**config.mk**
```make
export PLATFORM = ihp-sg13g2
export DESIGN_NAME = frame_scheduler
export DESIGN_NICKNAME = d
export VERILOG_FILES = /design/src/rtl/frame_scheduler.sv
export SDC_FILE = /design/constraint.sdc
export NUM_CORES = 1
export LEC_CHECK = 0
export BUFFER_PORTS_ARGS = -buffer_cell sg13g2_buf_2
export CELL_PAD_IN_SITES_DETAIL_PLACEMENT = 1
export CELL_PAD_IN_SITES_GLOBAL_PLACEMENT = 2
export CORE_UTILIZATION = 34
export CTS_BUF_LIST = sg13g2_buf_4
export DETAILED_ROUTE_END_ITERATION = 6
export GPL_ROUTABILITY_DRIVEN = 1
export PLACE_DENSITY_LB_ADDON = 0.05
export SLEW_MARGIN = 40
export SYNTH_ARGS = -nofsm -noshare
export SYNTH_HDL_FRONTEND = slang
export SYNTH_SLANG_ARGS = --single-unit
```
**constraint.sdc**
```tcl
create_clock -name clk_i -period 1 [get_ports clk_i]
set_clock_uncertainty 0.2 [all_clocks]
set_input_delay 0.05 -clock clk_i [delete_from_list [all_inputs] [get_ports clk_i]]
set_output_delay 0.05 -clock clk_i [all_outputs]
set_load 0.05 [all_outputs]
```
**src/rtl/frame_scheduler.sv**
```systemverilog
// Double-buffered frame feeder for the LED row scanner: accepts frames, repeats scans
// with a blanking gap, and swaps in a pending frame only at a scan boundary.
module frame_scheduler #(
   parameter int gs           = 8,
   parameter int GAP_CYCLES   = 4,
   parameter int MIN_SCANS    = 2,
   parameter int SCAN_TIMEOUT = 20
) (
   input  logic             clk_i,
   input  logic             rst_i,
   input  logic [gs*gs-1:0] frame_i,
   input  logic             frame_valid_i,
   output logic             frame_ready_o,
   input  logic             d_disp_i,
   output logic [gs*gs-1:0] matrix_o,
   output logic             e_disp_o,
   output logic             frame_shown_o,
   output logic             err_o
);

   localparam int N  = gs * gs;
   localparam int GW = (GAP_CYCLES > 1) ? $clog2(GAP_CYCLES) : 1;
   localparam int TW = $clog2(SCAN_TIMEOUT);
   localparam int SW = $clog2(MIN_SCANS + 1);

   localparam logic [GW-1:0] GAP_LAST = GW'(GAP_CYCLES - 1);
   localparam logic [TW-1:0] TO_LAST  = TW'(SCAN_TIMEOUT - 1);
   localparam logic [SW-1:0] SCAN_MIN = SW'(MIN_SCANS);
   localparam logic [SW-1:0] SCAN_PRE = SW'(MIN_SCANS - 1);

   typedef enum logic [1:0] {
      IDLE = 2'd0,
      SCAN = 2'd1,
      GAP  = 2'd2
   } state_t;

   state_t          state_q, state_d;
   logic [N-1:0]    pending_q, pending_d;
   logic [N-1:0]    active_q, active_d;
   logic            pending_full_q, pending_full_d;
   logic [SW-1:0]   scan_cnt_q, scan_cnt_d;
   logic [GW-1:0]   gap_cnt_q, gap_cnt_d;
   logic [TW-1:0]   to_cnt_q, to_cnt_d;
   logic            shown_q, shown_d;
   logic            err_q, err_d;
   logic            e_disp_q;
   logic            ready_q;
   logic            accept;

   function automatic logic [SW-1:0] sat_inc(input logic [SW-1:0] v);
      return (v >= SCAN_MIN) ? SCAN_MIN : v + 1'b1;
   endfunction

   assign accept = frame_valid_i && !pending_full_q;

   always_comb begin
      state_d        = state_q;
      pending_d      = pending_q;
      active_d       = active_q;
      pending_full_d = pending_full_q;
      scan_cnt_d     = scan_cnt_q;
      gap_cnt_d      = gap_cnt_q;
      to_cnt_d       = to_cnt_q;
      shown_d        = 1'b0;
      err_d          = err_q;

      // A swap needs pending_full, so it never coincides with an accept.
      if (accept) begin
         pending_d      = frame_i;
         pending_full_d = 1'b1;
      end

      case (state_q)
         IDLE: begin
            if (pending_full_q) begin
               active_d       = pending_q;
               pending_full_d = 1'b0;
               scan_cnt_d     = '0;
               to_cnt_d       = '0;
               state_d        = SCAN;
            end
         end
         SCAN: begin
            to_cnt_d = to_cnt_q + 1'b1;
            if (d_disp_i) begin
               scan_cnt_d = sat_inc(scan_cnt_q);
               // Pulse only on the transition into MIN_SCANS, not on later saturated scans.
               shown_d    = (scan_cnt_q == SCAN_PRE);
               gap_cnt_d  = '0;
               state_d    = GAP;
            end else if (to_cnt_q == TO_LAST) begin
               err_d     = 1'b1;
               gap_cnt_d = '0;
               state_d   = GAP;
            end
         end
         GAP: begin
            if (gap_cnt_q == GAP_LAST) begin
               to_cnt_d = '0;
               state_d  = SCAN;
               if (pending_full_q && (scan_cnt_q >= SCAN_MIN)) begin
                  active_d       = pending_q;
                  pending_full_d = 1'b0;
                  scan_cnt_d     = '0;
               end
            end else begin
               gap_cnt_d = gap_cnt_q + 1'b1;
            end
         end
         default: state_d = IDLE;
      endcase
   end

   always_ff @(posedge clk_i) begin
      if (rst_i) begin
         state_q        <= IDLE;
         active_q       <= '0;
         pending_full_q <= 1'b0;
         scan_cnt_q     <= '0;
         gap_cnt_q      <= '0;
         to_cnt_q       <= '0;
         shown_q        <= 1'b0;
         err_q          <= 1'b0;
         e_disp_q       <= 1'b0;
         ready_q        <= 1'b1;
      end else begin
         state_q        <= state_d;
         active_q       <= active_d;
         pending_full_q <= pending_full_d;
         scan_cnt_q     <= scan_cnt_d;
         gap_cnt_q      <= gap_cnt_d;
         to_cnt_q       <= to_cnt_d;
         shown_q        <= shown_d;
         err_q          <= err_d;
         e_disp_q       <= (state_d == SCAN);
         ready_q        <= !pending_full_d;
      end
   end

   // Pending data is qualified by pending_full_q, so it needs no reset.
   always_ff @(posedge clk_i) begin
      pending_q <= pending_d;
   end

   assign matrix_o      = active_q;
   assign e_disp_o      = e_disp_q;
   assign frame_ready_o = ready_q;
   assign frame_shown_o = shown_q;
   assign err_o         = err_q;

endmodule

```
==> results of run 1 <==
through the flow:
step	instances	power, mW
after CTS	989	14.5
after detailed placement	819	10.4
after global placement	819	10.3
final	1052	14.8
after floorplan	640	9.79
after global routing	1052	15.4
metal layers:
| layer | track usage | part of all wire | vias to the layer above |
|---|---|---|---|
| Metal4 | 0 | 0.0027 | 0 |
| Metal2 | 0.182 | 0.58 | 2157 |
| Metal3 | 0.120 | 0.42 | 16 |
| Metal1 | - | - | 2739 |
| Metal5 | 0 | 0 | - |
path summary, 6_finish.rpt:
path	start	end
worst max register to register	scan_cnt_q[1]	matrix_o[19]
worst max-delay path	scan_cnt_q[1]	matrix_o[19]
worst min register to register	pending_q[59]	matrix_o[59]
worst min-delay path	frame_i[1]	pending_q[1]
power groups by stage:
| stage | Sequential, mW | Clock, mW | Combinational, mW |
|---|---|---|---|
| 2_1_floorplan | 9.01 | 0 | 0.775 |
| 3_3_place_gp | 8.74 | 0 | 1.61 |
| 3_5_place_dp | 8.75 | 0 | 1.64 |
| 4_1_cts | 8.72 | 3.44 | 2.30 |
| 5_1_grt | 8.83 | 3.74 | 2.82 |
| 6_report | 8.78 | 3.38 | 2.65 |
Yosys cell counts, types with 2 or more instances:
cell type        count  area, um^2
sg13g2_nand3b_1      2        25.4
sg13g2_dfrbpq_1    143        7010
sg13g2_a221oi_1      4        58.1
sg13g2_buf_2         9        81.6
sg13g2_xnor2_1       4        58.1
sg13g2_inv_1         5        27.2
sg13g2_buf_4         8         116
sg13g2_nand3_1       3        27.2
sg13g2_a21oi_1      68         617
sg13g2_buf_8         6         142
sg13g2_nor3_1        4        36.3
sg13g2_nand2_1     130         943
sg13g2_a22oi_1       2        21.7
sg13g2_nor4_1        3        32.7
sg13g2_nor2b_1       4        36.3
sg13g2_and2_1        4        36.3
sg13g2_o21ai_1       2        18.1
sg13g2_nor2_1       12        87.1
sg13g2_buf_1         9        65.3
sg13g2_mux2_1       65        1180
sg13g2_a21o_1        2        25.4
sg13g2_nand2b_1      4        36.3
worst reg2reg max path: cells and delay by family (launching register included):
| kind | cells | stage delay (ns) |
|---|---|---|
| buf+inv | 3 | 0.31 |
| compound gates | 2 | 0.24 |
| simple gates | 2 | 0.19 |
| flops | 1 | 0.18 |
layout make-up:
type | instances | area, um^2 | share of cell area
timing repair buffer | 380 | 6310 | 0.331
clock buffer | 49 | 711 | 0.0373
multi-input combinational | 317 | 3750 | 0.197
clock inverter | 15 | 81.6 | 0.00429
inverter | 5 | 32.7 | 0.00171
tie | 143 | 1040 | 0.0545
sequential | 143 | 7130 | 0.374
cells by family after synthesis:
logic type	after synthesis	synth area share
other cells	1	0.000676
flops	143	0.653
compound gates	79	0.0703
xor+xnor	4	0.00541
simple gates	169	0.121
buf+inv	37	0.0402
mux	65	0.110
state kept, by name, summed over array words and instances (netlist names):
| name | cells |
|---|---|
| matrix_o | 64 |
| pending_q | 64 |
| to_cnt_q | 5 |
| gap_cnt_q | 2 |
| scan_cnt_q | 2 |
| e_disp_o | 1 |
| err_o | 1 |
| frame_ready_o | 1 |
| frame_shown_o | 1 |
| pending_full_q | 1 |
| state_q | 1 |
repair_timing:
| item | in CTS | in global routing |
|---|---|---|
| setup buffers | 13 | 39 |
| endpoints found under the hold margin | 143 | 26 |
| hold buffers | 95 | 26 |
| endpoints found under the setup margin | 204 | 203 |
| pin swaps | 42 | 18 |
| gates resized for setup | 210 | 155 |
| gates cloned | 0 | 0 |
==> flow_metrics.env, run 1 <==
export IMPL_combinationalPowerShare=0.179
export IMPL_maxCapViolCount=0
export IMPL_die_width_um=213
export IMPL_synth_seq_area_share=0.653
export IMPL_cts_made_buffers=49
export IMPL_synthesis_yosys_warnings=1
export IMPL_fin_crit_sh=1.25
export IMPL_crit_family="buffers and inverters"
export IMPL_outcome="complete, but fails checks"
export IMPL_finish_net_count=1107
export IMPL_synthesis_instances=498
export IMPL_mostFrequentLayoutCell="sg13g2_tiehi"
export IMPL_setup_worst_path_start_class="flip-flop"
export IMPL_crit_chain="nand3_1, buf_1, a21o_2, buf_8, buf_16, nand2_1, a21oi_2"
export IMPL_tritoncts_num_sinks=143
export IMPL_post_drt_wl_per_cell_um=24.8
export IMPL_tritoncts="done"
export IMPL_setup_repair_after_global_routing_missed_its_margin="yes"
export IMPL_grt_start_max_net_pins=17
export IMPL_floorplan_tapcells=0
export IMPL_gp_congestion=0.503
export IMPL_failed_checks="fanout limit, setup timing"
export IMPL_ant_nets=0
export IMPL_floorplan_die_area_um2=45200
export IMPL_power_clock_fraction=0.228
export IMPL_detail_route_drc_violations=0
export IMPL_drv_slew=0
export IMPL_crit_path_max_incr_delay_ns=0.18
export IMPL_timing_reg2reg_worst_path_depth=7
export IMPL_power_leakage_nw=836
export IMPL_final_layout_size_suffix_gt1_frac=0.399
export IMPL_ys_dominant_reg_cell="sg13g2_dfrbpq_1"
export IMPL_first_global_vias=5535
export IMPL_detail_route_first_pass_iterations=4
export IMPL_crit_slowest_cell="sg13g2_dfrbpq_1"
export IMPL_dp_final_hpwl_mm=17.1
export IMPL_route_detailed_vias_per_inst=4.67
export IMPL_max_freq_mhz=802
export IMPL_number_of_antenna_diodes=0
export IMPL_clkSlewWorstSetupHoldPaths_ns=0.04
export IMPL_power_net_switching_mw=2.90
export IMPL_critPathArrivalTime_ns=1.31
export IMPL_setup_ws_ns=-0.247
export IMPL_finalWirelength_mm=26.1
export IMPL_final_setup_tns_ns=-18.92
export IMPL_worst_skew_pair_late_latency_ns=0.39
export IMPL_area_of_the_mapped_netlist_um2=10700
export IMPL_remaining_global_route_overflow=0
export IMPL_wl_metal3_mm=11.0
export IMPL_placement_rows=46
export IMPL_port_buffer_count=135
export IMPL_initial_core_util=0.349
export IMPL_final_core_util=0.619
export IMPL_worst_vdd_rail_ir_drop_uv=10100
export IMPL_area_delta_synth_final_pct=77.5
export IMPL_placed_area_um2=13600
export IMPL_total_routing_usage_reported_by_global_routing=0.0740
export IMPL_intPower_mw=11.9
export IMPL_cts_htree_levels=5
export IMPL_cts_root_buf="sg13g2_buf_4"
export IMPL_floorplan_core_area_um2=30800
export IMPL_cellPowerDensity_nw_per_um2=777
export IMPL_min_clock_period_post_route_ns=1.25
export IMPL_filler_cell_count=1828
export IMPL_worst_path_stages=7
export IMPL_r2r_setup_slack_ns=-0.25
export IMPL_finalInstanceArea_um2=19100
export IMPL_sequentialPowerShare=0.593
export IMPL_hold_class="primary input to flip-flop"
export IMPL_timing_hold_ws_ns=0.0233
export IMPL_layout_common_cells="sg13g2_tiehi (143), sg13g2_dlygate4sd3_1 (121), sg13g2_buf_8 (86)"
export IMPL_max_fanout_violation_count=1
export IMPL_fp_dieH_um=213
export IMPL_antenna_found_initial=0
export IMPL_routedLengthmetal2_mm=15.0
export IMPL_timing_max_slew_rel_slack=0.911
export IMPL_tightest_slew_ns=0.224
export IMPL_num_io_pins=136
export IMPL_report_final_setup_viol=142
export IMPL_worst_path_buf_inv=3
export IMPL_switching_share=0.196
export IMPL_cell_depth_of_the_worst_hold_path=3
export IMPL_synth_seq_cells=143
export IMPL_critical_path_max_fanout=8
export IMPL_synth_distinct_cells=27
export IMPL_num_vias=4912
export IMPL_detailroute_wirelength_metal4_um=70
export IMPL_cp_data_required_time_ns=1.06
export IMPL_first_pass_grt_wire_length_mm=38.1
export IMPL_post_place_ws_ns=-0.208
export IMPL_capturing_element_type_of_the_critical_path="flip-flop"
export IMPL_drt_initial_drc_count=118
export IMPL_worst_setup_path_type="flip-flop to flip-flop"
export IMPL_clock_tree_buffer_depth=3
export IMPL_synth_area_per_cell_um2=21.6
export IMPL_final_hold_violation_count=0
Power figures use the tool's default switching activity.
==> run 2: changes to the inputs <==
--- a/config.mk
+++ b/config.mk
@@ -13,6 +13,7 @@
 export DETAILED_ROUTE_END_ITERATION = 6
 export GPL_ROUTABILITY_DRIVEN = 1
 export PLACE_DENSITY_LB_ADDON = 0.05
+export SETUP_SLACK_MARGIN = 0.15
 export SLEW_MARGIN = 40
 export SYNTH_ARGS = -nofsm -noshare
 export SYNTH_HDL_FRONTEND = slang
==> run 2 against run 1 <==
Effect of this change:
- the run still ends with fanout limit, setup timing unresolved
- global-route usage increased by 0.14 points
- sequential share of layout area down 0.39 points
- first-iteration DRC count increased by 48%
- critical path depth unchanged
- sequential power about the same
- routed wire length increased by 0.69%
- register-to-register slack about the same
- cell area grew 1.2%
- worst setup slack worse by 0.0085 ns
- clock power is essentially flat
- count of clock-buffer cells in the layout unchanged
==> flow_metrics.env, run 2 (synthesis results as in run 1) <==
export IMPL_outcome="complete, but fails checks"
export IMPL_failed_checks="fanout limit, setup timing"
export IMPL_finalInstanceArea_um2=19300
export IMPL_setup_worst_path_start_class="flip-flop"
export IMPL_r2r_setup_slack_ns=-0.26
export IMPL_timing_max_slew_rel_slack=0.896
export IMPL_final_layout_size_suffix_gt1_frac=0.461
export IMPL_gp_congestion=0.522
export IMPL_report_final_setup_viol=144
export IMPL_setup_ws_ns=-0.256
export IMPL_timing_reg2reg_worst_path_depth=7
export IMPL_hold_end="pending_q[8]"
export IMPL_hold_start="frame_i[8]"
export IMPL_floorplan_die_area_um2=45200
export IMPL_layout_area_seq_um2=7140
export IMPL_cellPowerDensity_nw_per_um2=776
export IMPL_num_io_pins=136
export IMPL_ant_nets=0
export IMPL_crit_slowest_cell="sg13g2_dfrbpq_2"
export IMPL_critPathArrivalTime_ns=1.32
export IMPL_floorplan_core_area_um2=30800
export IMPL_final_hold_violation_count=0
export IMPL_worst_skew_pair_late_latency_ns=0.39
export IMPL_number_of_antenna_diodes=0
export IMPL_antenna_found_initial=0
export IMPL_detail_route_first_pass_iterations=4
export IMPL_maxCapViolCount=0
export IMPL_worst_vdd_rail_ir_drop_uv=18600
export IMPL_initial_core_util=0.349
export IMPL_cts_made_buffers=49
export IMPL_setup_repair_after_global_routing_missed_its_margin="yes"
export IMPL_capturing_element_type_of_the_critical_path="flip-flop"
export IMPL_fin_crit_sh=1.26
export IMPL_crit_path_max_incr_delay_ns=0.19
export IMPL_drv_slew=0
export IMPL_multi_input_comb_area_um2=3970
export IMPL_critical_path_max_fanout=8
export IMPL_tightest_slew_ns=0.262
export IMPL_layout_common_cells="sg13g2_tiehi (143), sg13g2_buf_1 (103), sg13g2_nand2_2 (101)"
export IMPL_tritoncts="done"
export IMPL_die_width_um=213
export IMPL_remaining_global_route_overflow=0
export IMPL_placement_rows=46
export IMPL_detail_route_drc_violations=0
export IMPL_route_detailed_vias_per_inst=4.68
export IMPL_max_fanout_violation_count=1
export IMPL_cts_root_buf="sg13g2_buf_4"
export IMPL_area_delta_synth_final_pct=79.5
export IMPL_worstReg2RegEnd="matrix_o[6]"
export IMPL_timing_hold_ws_ns=0.0179
export IMPL_power_leakage_nw=831
export IMPL_floorplan_tapcells=0
export IMPL_intPower_mw=12.0
export IMPL_first_pass_grt_wire_length_mm=39.2
export IMPL_port_buffer_count=135
export IMPL_grt_start_max_net_pins=17
export IMPL_cts_htree_levels=5
export IMPL_worst_path_buf_inv=3
export IMPL_finish_net_count=1120
export IMPL_power_clock_fraction=0.224
export IMPL_hold_class="primary input to flip-flop"
export IMPL_crit_chain="nand3_1, buf_1, a21o_2, buf_16, buf_8, nand2_2, a21oi_2"
export IMPL_cell_depth_of_the_worst_hold_path=3
export IMPL_combinationalPowerShare=0.187
export IMPL_crit_reg2reg_launch="gap_cnt_q[1]"
export IMPL_total_routing_usage_reported_by_global_routing=0.0754
export IMPL_crit_family="buffers and inverters"
export IMPL_switching_share=0.198
export IMPL_num_vias=4987
export IMPL_power_net_switching_mw=2.96
export IMPL_post_place_ws_ns=-0.246
export IMPL_first_global_vias=5602
export IMPL_sequentialPowerShare=0.589
export IMPL_filler_cell_count=1802
export IMPL_worst_setup_path_type="flip-flop to flip-flop"
export IMPL_post_drt_wl_per_cell_um=24.7
export IMPL_placed_area_um2=13600
export IMPL_clock_tree_buffer_depth=3
export IMPL_mostFrequentLayoutCell="sg13g2_tiehi"
export IMPL_drt_initial_drc_count=175
export IMPL_max_freq_mhz=796
export IMPL_tritoncts_num_sinks=143
export IMPL_min_clock_period_post_route_ns=1.26
export IMPL_finalWirelength_mm=26.3
export IMPL_clkSlewWorstSetupHoldPaths_ns=0.04
export IMPL_cp_data_required_time_ns=1.06
export IMPL_dp_final_hpwl_mm=17.5
export IMPL_fp_dieH_um=213
[run 2: cell count changes in the layout (fill, tap and decap cells not counted), moves of 4 or more]
cell and delta:
sg13g2_buf_1 +39, sg13g2_nand2_1 -39, sg13g2_nand2_2 +39, sg13g2_dlygate4sd3_1 -38
sg13g2_a21oi_1 -18, sg13g2_a21oi_2 +18, sg13g2_buf_8 +11, sg13g2_dfrbpq_1 -4
sg13g2_dfrbpq_2 +4
[run 2: worst min-delay path: stages]
cell and delay [ns]:
sg13g2_dlygate4sd3_1 0.34, sg13g2_buf_2 0.07, sg13g2_mux2_1 0.08
[run 2: layout make-up]
class | count | share of cell area
tie | 143 | 0.0539
clock inverter | 15 | 0.00424
multi-input combinational | 317 | 0.206
timing repair buffer | 393 | 0.327
sequential | 143 | 0.370
clock buffer | 49 | 0.0369
inverter | 5 | 0.00151
[run 2: worst max-delay path by stage]
stage / from / end / slack [ns] / cells past startpoint
floorplan: e_disp_o / matrix_o[32] / -0.19 / 7
global placement: gap_cnt_q[1] / matrix_o[21] / -0.21 / 6
detailed placement: gap_cnt_q[1] / matrix_o[59] / -0.25 / 6
CTS: scan_cnt_q[1] / matrix_o[25] / -0.21 / 7
global route: gap_cnt_q[1] / matrix_o[17] / -0.35 / 7
finish: gap_cnt_q[1] / matrix_o[6] / -0.26 / 7
[run 2: power groups by stage]
| stage | logic, mW | clock network (mW) | registers (mW) |
|---|---|---|---|
| after floorplan | 0.801 | 0 | 9.01 |
| after global placement | 1.58 | 0 | 8.75 |
| after detailed placement | 1.62 | 0 | 8.77 |
| after CTS | 2.38 | 3.43 | 8.79 |
| after global routing | 2.97 | 3.74 | 8.85 |
| final | 2.80 | 3.35 | 8.81 |
[run 2: per-stage QoR]
stage          total power, mW   util  TNS, ns  instances
6_report                  15.0  0.626   -23.23       1065
5_1_grt                   15.6  0.626   -32.52       1065
4_1_cts                   14.6  0.578   -18.48       1014
3_5_place_dp              10.4  0.442   -17.37        825
3_3_place_gp              10.3  0.442   -15.23        824
2_1_floorplan             9.81      -   -12.65        640
[run 2: timing repair]
item / in CTS / in global routing
resized for setup: 303 / 141
endpoints found under the setup margin: 211 / 211
setup buffers: 55 / 38
endpoints found under the hold margin: 135 / 80
pin swaps: 29 / 50
hold buffers: 70 / 13
[run 2: metal layers]
layer / track usage / wire (um) / vias up
Metal1: - / - / 2778
Metal2: 0.192 / 15200 / 2176
Metal4: 0.000685 / 217 / 0
Metal3: 0.117 / 10800 / 33
Metal5: 0 / 0 / -
==> run 3: changes to the inputs <==
--- a/config.mk
+++ b/config.mk
@@ -12,6 +12,7 @@
 export CTS_BUF_LIST = sg13g2_buf_4
 export DETAILED_ROUTE_END_ITERATION = 6
 export GPL_ROUTABILITY_DRIVEN = 1
+export GPL_TIMING_DRIVEN = 0
 export PLACE_DENSITY_LB_ADDON = 0.05
 export SETUP_SLACK_MARGIN = 0.15
 export SLEW_MARGIN = 40
==> run 3 against run 2 <==
Effect of this change:
- first-iteration DRC count is 9.7% higher
- routed wire length is 2.9% higher
- fmax is 5.7% lower
- cell area rose by 2.4%
- sequential share of layout area decreased by 0.89 points
- combinational power increased by 8.2%
- non-clock buffer count fell by 11
- worst setup slack got worse by 0.076 ns
- cell count down 1.0%
- the flow still finishes with violations (fanout limit, setup timing)
- sequential power about the same
- global-route usage grew 0.086 points
==> flow_metrics.env, run 3 (synthesis results as in run 1) <==
export IMPL_outcome="complete, but fails checks"
export IMPL_failed_checks="fanout limit, setup timing"
export IMPL_placement_rows=46
export IMPL_fp_dieH_um=213
export IMPL_floorplan_core_area_um2=30800
export IMPL_remaining_global_route_overflow=0
export IMPL_report_final_setup_viol=143
export IMPL_fin_crit_sh=1.33
export IMPL_power_mw=15.2
export IMPL_tritoncts="done"
export IMPL_initial_core_util=0.349
export IMPL_final_core_util=0.641
export IMPL_cts_made_buffers=49
export IMPL_drt_initial_drc_count=192
export IMPL_dp_final_hpwl_mm=17.8
export IMPL_timing_max_slew_rel_slack=0.894
export IMPL_multi_input_comb_area_um2=3960
export IMPL_cellPowerDensity_nw_per_um2=770
export IMPL_gp_congestion=0.526
export IMPL_final_hold_violation_count=0
export IMPL_critPathArrivalTime_ns=1.40
export IMPL_route_detailed_vias_per_inst=4.71
export IMPL_final_setup_tns_ns=-29.38
export IMPL_port_buffer_count=134
export IMPL_finish_net_count=1109
export IMPL_cts_root_buf="sg13g2_buf_4"
export IMPL_r2r_setup_slack_ns=-0.33
export IMPL_mostFrequentLayoutCell="sg13g2_tiehi"
export IMPL_min_clock_period_post_route_ns=1.33
export IMPL_post_placement_cell_count=804
export IMPL_post_place_ws_ns=-0.897
export IMPL_first_global_vias=5469
export IMPL_clock_tree_buffer_depth=3
export IMPL_power_leakage_nw=815
export IMPL_tightest_slew_ns=0.267
export IMPL_die_width_um=213
export IMPL_setup_worst_path_start_class="flip-flop"
export IMPL_finalWirelength_mm=27.0
export IMPL_worst_setup_path_type="flip-flop to flip-flop"
export IMPL_layout_area_seq_um2=7140
export IMPL_timing_reg2reg_worst_path_depth=9
export IMPL_final_layout_size_suffix_gt1_frac=0.467
export IMPL_clkSlewWorstSetupHoldPaths_ns=0.05
export IMPL_max_freq_mhz=751
export IMPL_post_drt_wl_per_cell_um=25.7
export IMPL_filler_cell_count=1769
export IMPL_grt_start_max_net_pins=17
export IMPL_antenna_found_initial=0
export IMPL_number_of_antenna_diodes=0
export IMPL_floorplan_die_area_um2=45200
export IMPL_detail_route_first_pass_iterations=4
export IMPL_cts_htree_levels=5
export IMPL_num_vias=4961
export IMPL_capturing_element_type_of_the_critical_path="flip-flop"
export IMPL_critical_path_max_fanout=8
export IMPL_max_fanout_violation_count=1
export IMPL_floorplan_tapcells=0
export IMPL_drv_slew=0
export IMPL_maxCapViolCount=0
export IMPL_worst_vdd_rail_ir_drop_uv=9210
export IMPL_layout_common_cells="sg13g2_tiehi (143), sg13g2_buf_8 (91), sg13g2_buf_1 (91)"
export IMPL_hold_start="frame_i[35]"
export IMPL_worstReg2RegEnd="matrix_o[34]"
export IMPL_finalInstanceArea_um2=19700
export IMPL_setup_ws_ns=-0.332
export IMPL_total_routing_usage_reported_by_global_routing=0.0762
export IMPL_hold_class="primary input to flip-flop"
export IMPL_cp_data_required_time_ns=1.06
export IMPL_timing_hold_ws_ns=0.0155
export IMPL_final_instance_count_excl_fill=1054
export IMPL_cell_depth_of_the_worst_hold_path=3
export IMPL_setup_repair_after_global_routing_missed_its_margin="yes"
export IMPL_area_delta_synth_final_pct=83.9
export IMPL_num_io_pins=136
export IMPL_first_pass_grt_wire_length_mm=39.2
export IMPL_tritoncts_num_sinks=143
export IMPL_placed_area_um2=13400
export IMPL_worst_skew_pair_late_latency_ns=0.40
export IMPL_ant_nets=0
export IMPL_crit_reg2reg_launch="e_disp_o"
export IMPL_detail_route_drc_violations=0
export IMPL_hold_end="pending_q[35]"
[run 3: cell count changes in the layout (fill, tap and decap cells not counted), sizes merged]
cell and delta:
dlygate4sd3 -8, buf -4, dlygate4sd2 +1
[run 3: timing repair]
item,CTS,global route
resized for setup,392,113
pin swaps,54,48
endpoints found under the setup margin,211,211
hold buffers,69,7
setup buffers,59,51
endpoints found under the hold margin,86,51
[run 3: layout make-up]
type	count	share of cell area
tie	143	0.0526
buffer	32	0.0473
sequential	143	0.362
inverter	5	0.00165
clock inverter	15	0.00414
multi-input combinational	317	0.200
timing repair buffer	350	0.296
clock buffer	49	0.0360
[run 3: worst max-delay path by stage]
stage	startpoint	endpoint	cells after the start
detailed placement	gap_cnt_q[1]	matrix_o[20]	8
global placement	gap_cnt_q[1]	matrix_o[29]	6
CTS	e_disp_o	matrix_o[11]	9
finish	e_disp_o	matrix_o[34]	9
floorplan	e_disp_o	matrix_o[32]	7
global route	e_disp_o	matrix_o[23]	9
[run 3: critical path, stage by stage, from the launching register on]
cell and delay, ns:
sg13g2_dfrbpq_2 0.21, sg13g2_buf_8 0.08, sg13g2_nand2b_2 0.12, sg13g2_a21o_1 0.14, sg13g2_buf_8 0.10, sg13g2_buf_16 0.09
sg13g2_buf_16 0.08, sg13g2_buf_16 0.07, sg13g2_nand2_1 0.05, sg13g2_a21oi_2 0.06
[run 3: power breakdown]
group          total (mW)  switching (mW)  internal [mW]
clock                3.39            1.55           1.83
sequential           8.79           0.282           8.50
combinational        3.03            1.19           1.84
total                15.2            3.03           12.2
[run 3: routing by layer]
layer,global-route usage,vias to the layer above,wire length (um)
Metal2,0.199,2183,16100
Metal4,0,0,88
Metal5,0,-,0
Metal3,0.114,26,10800
Metal1,-,2752,-
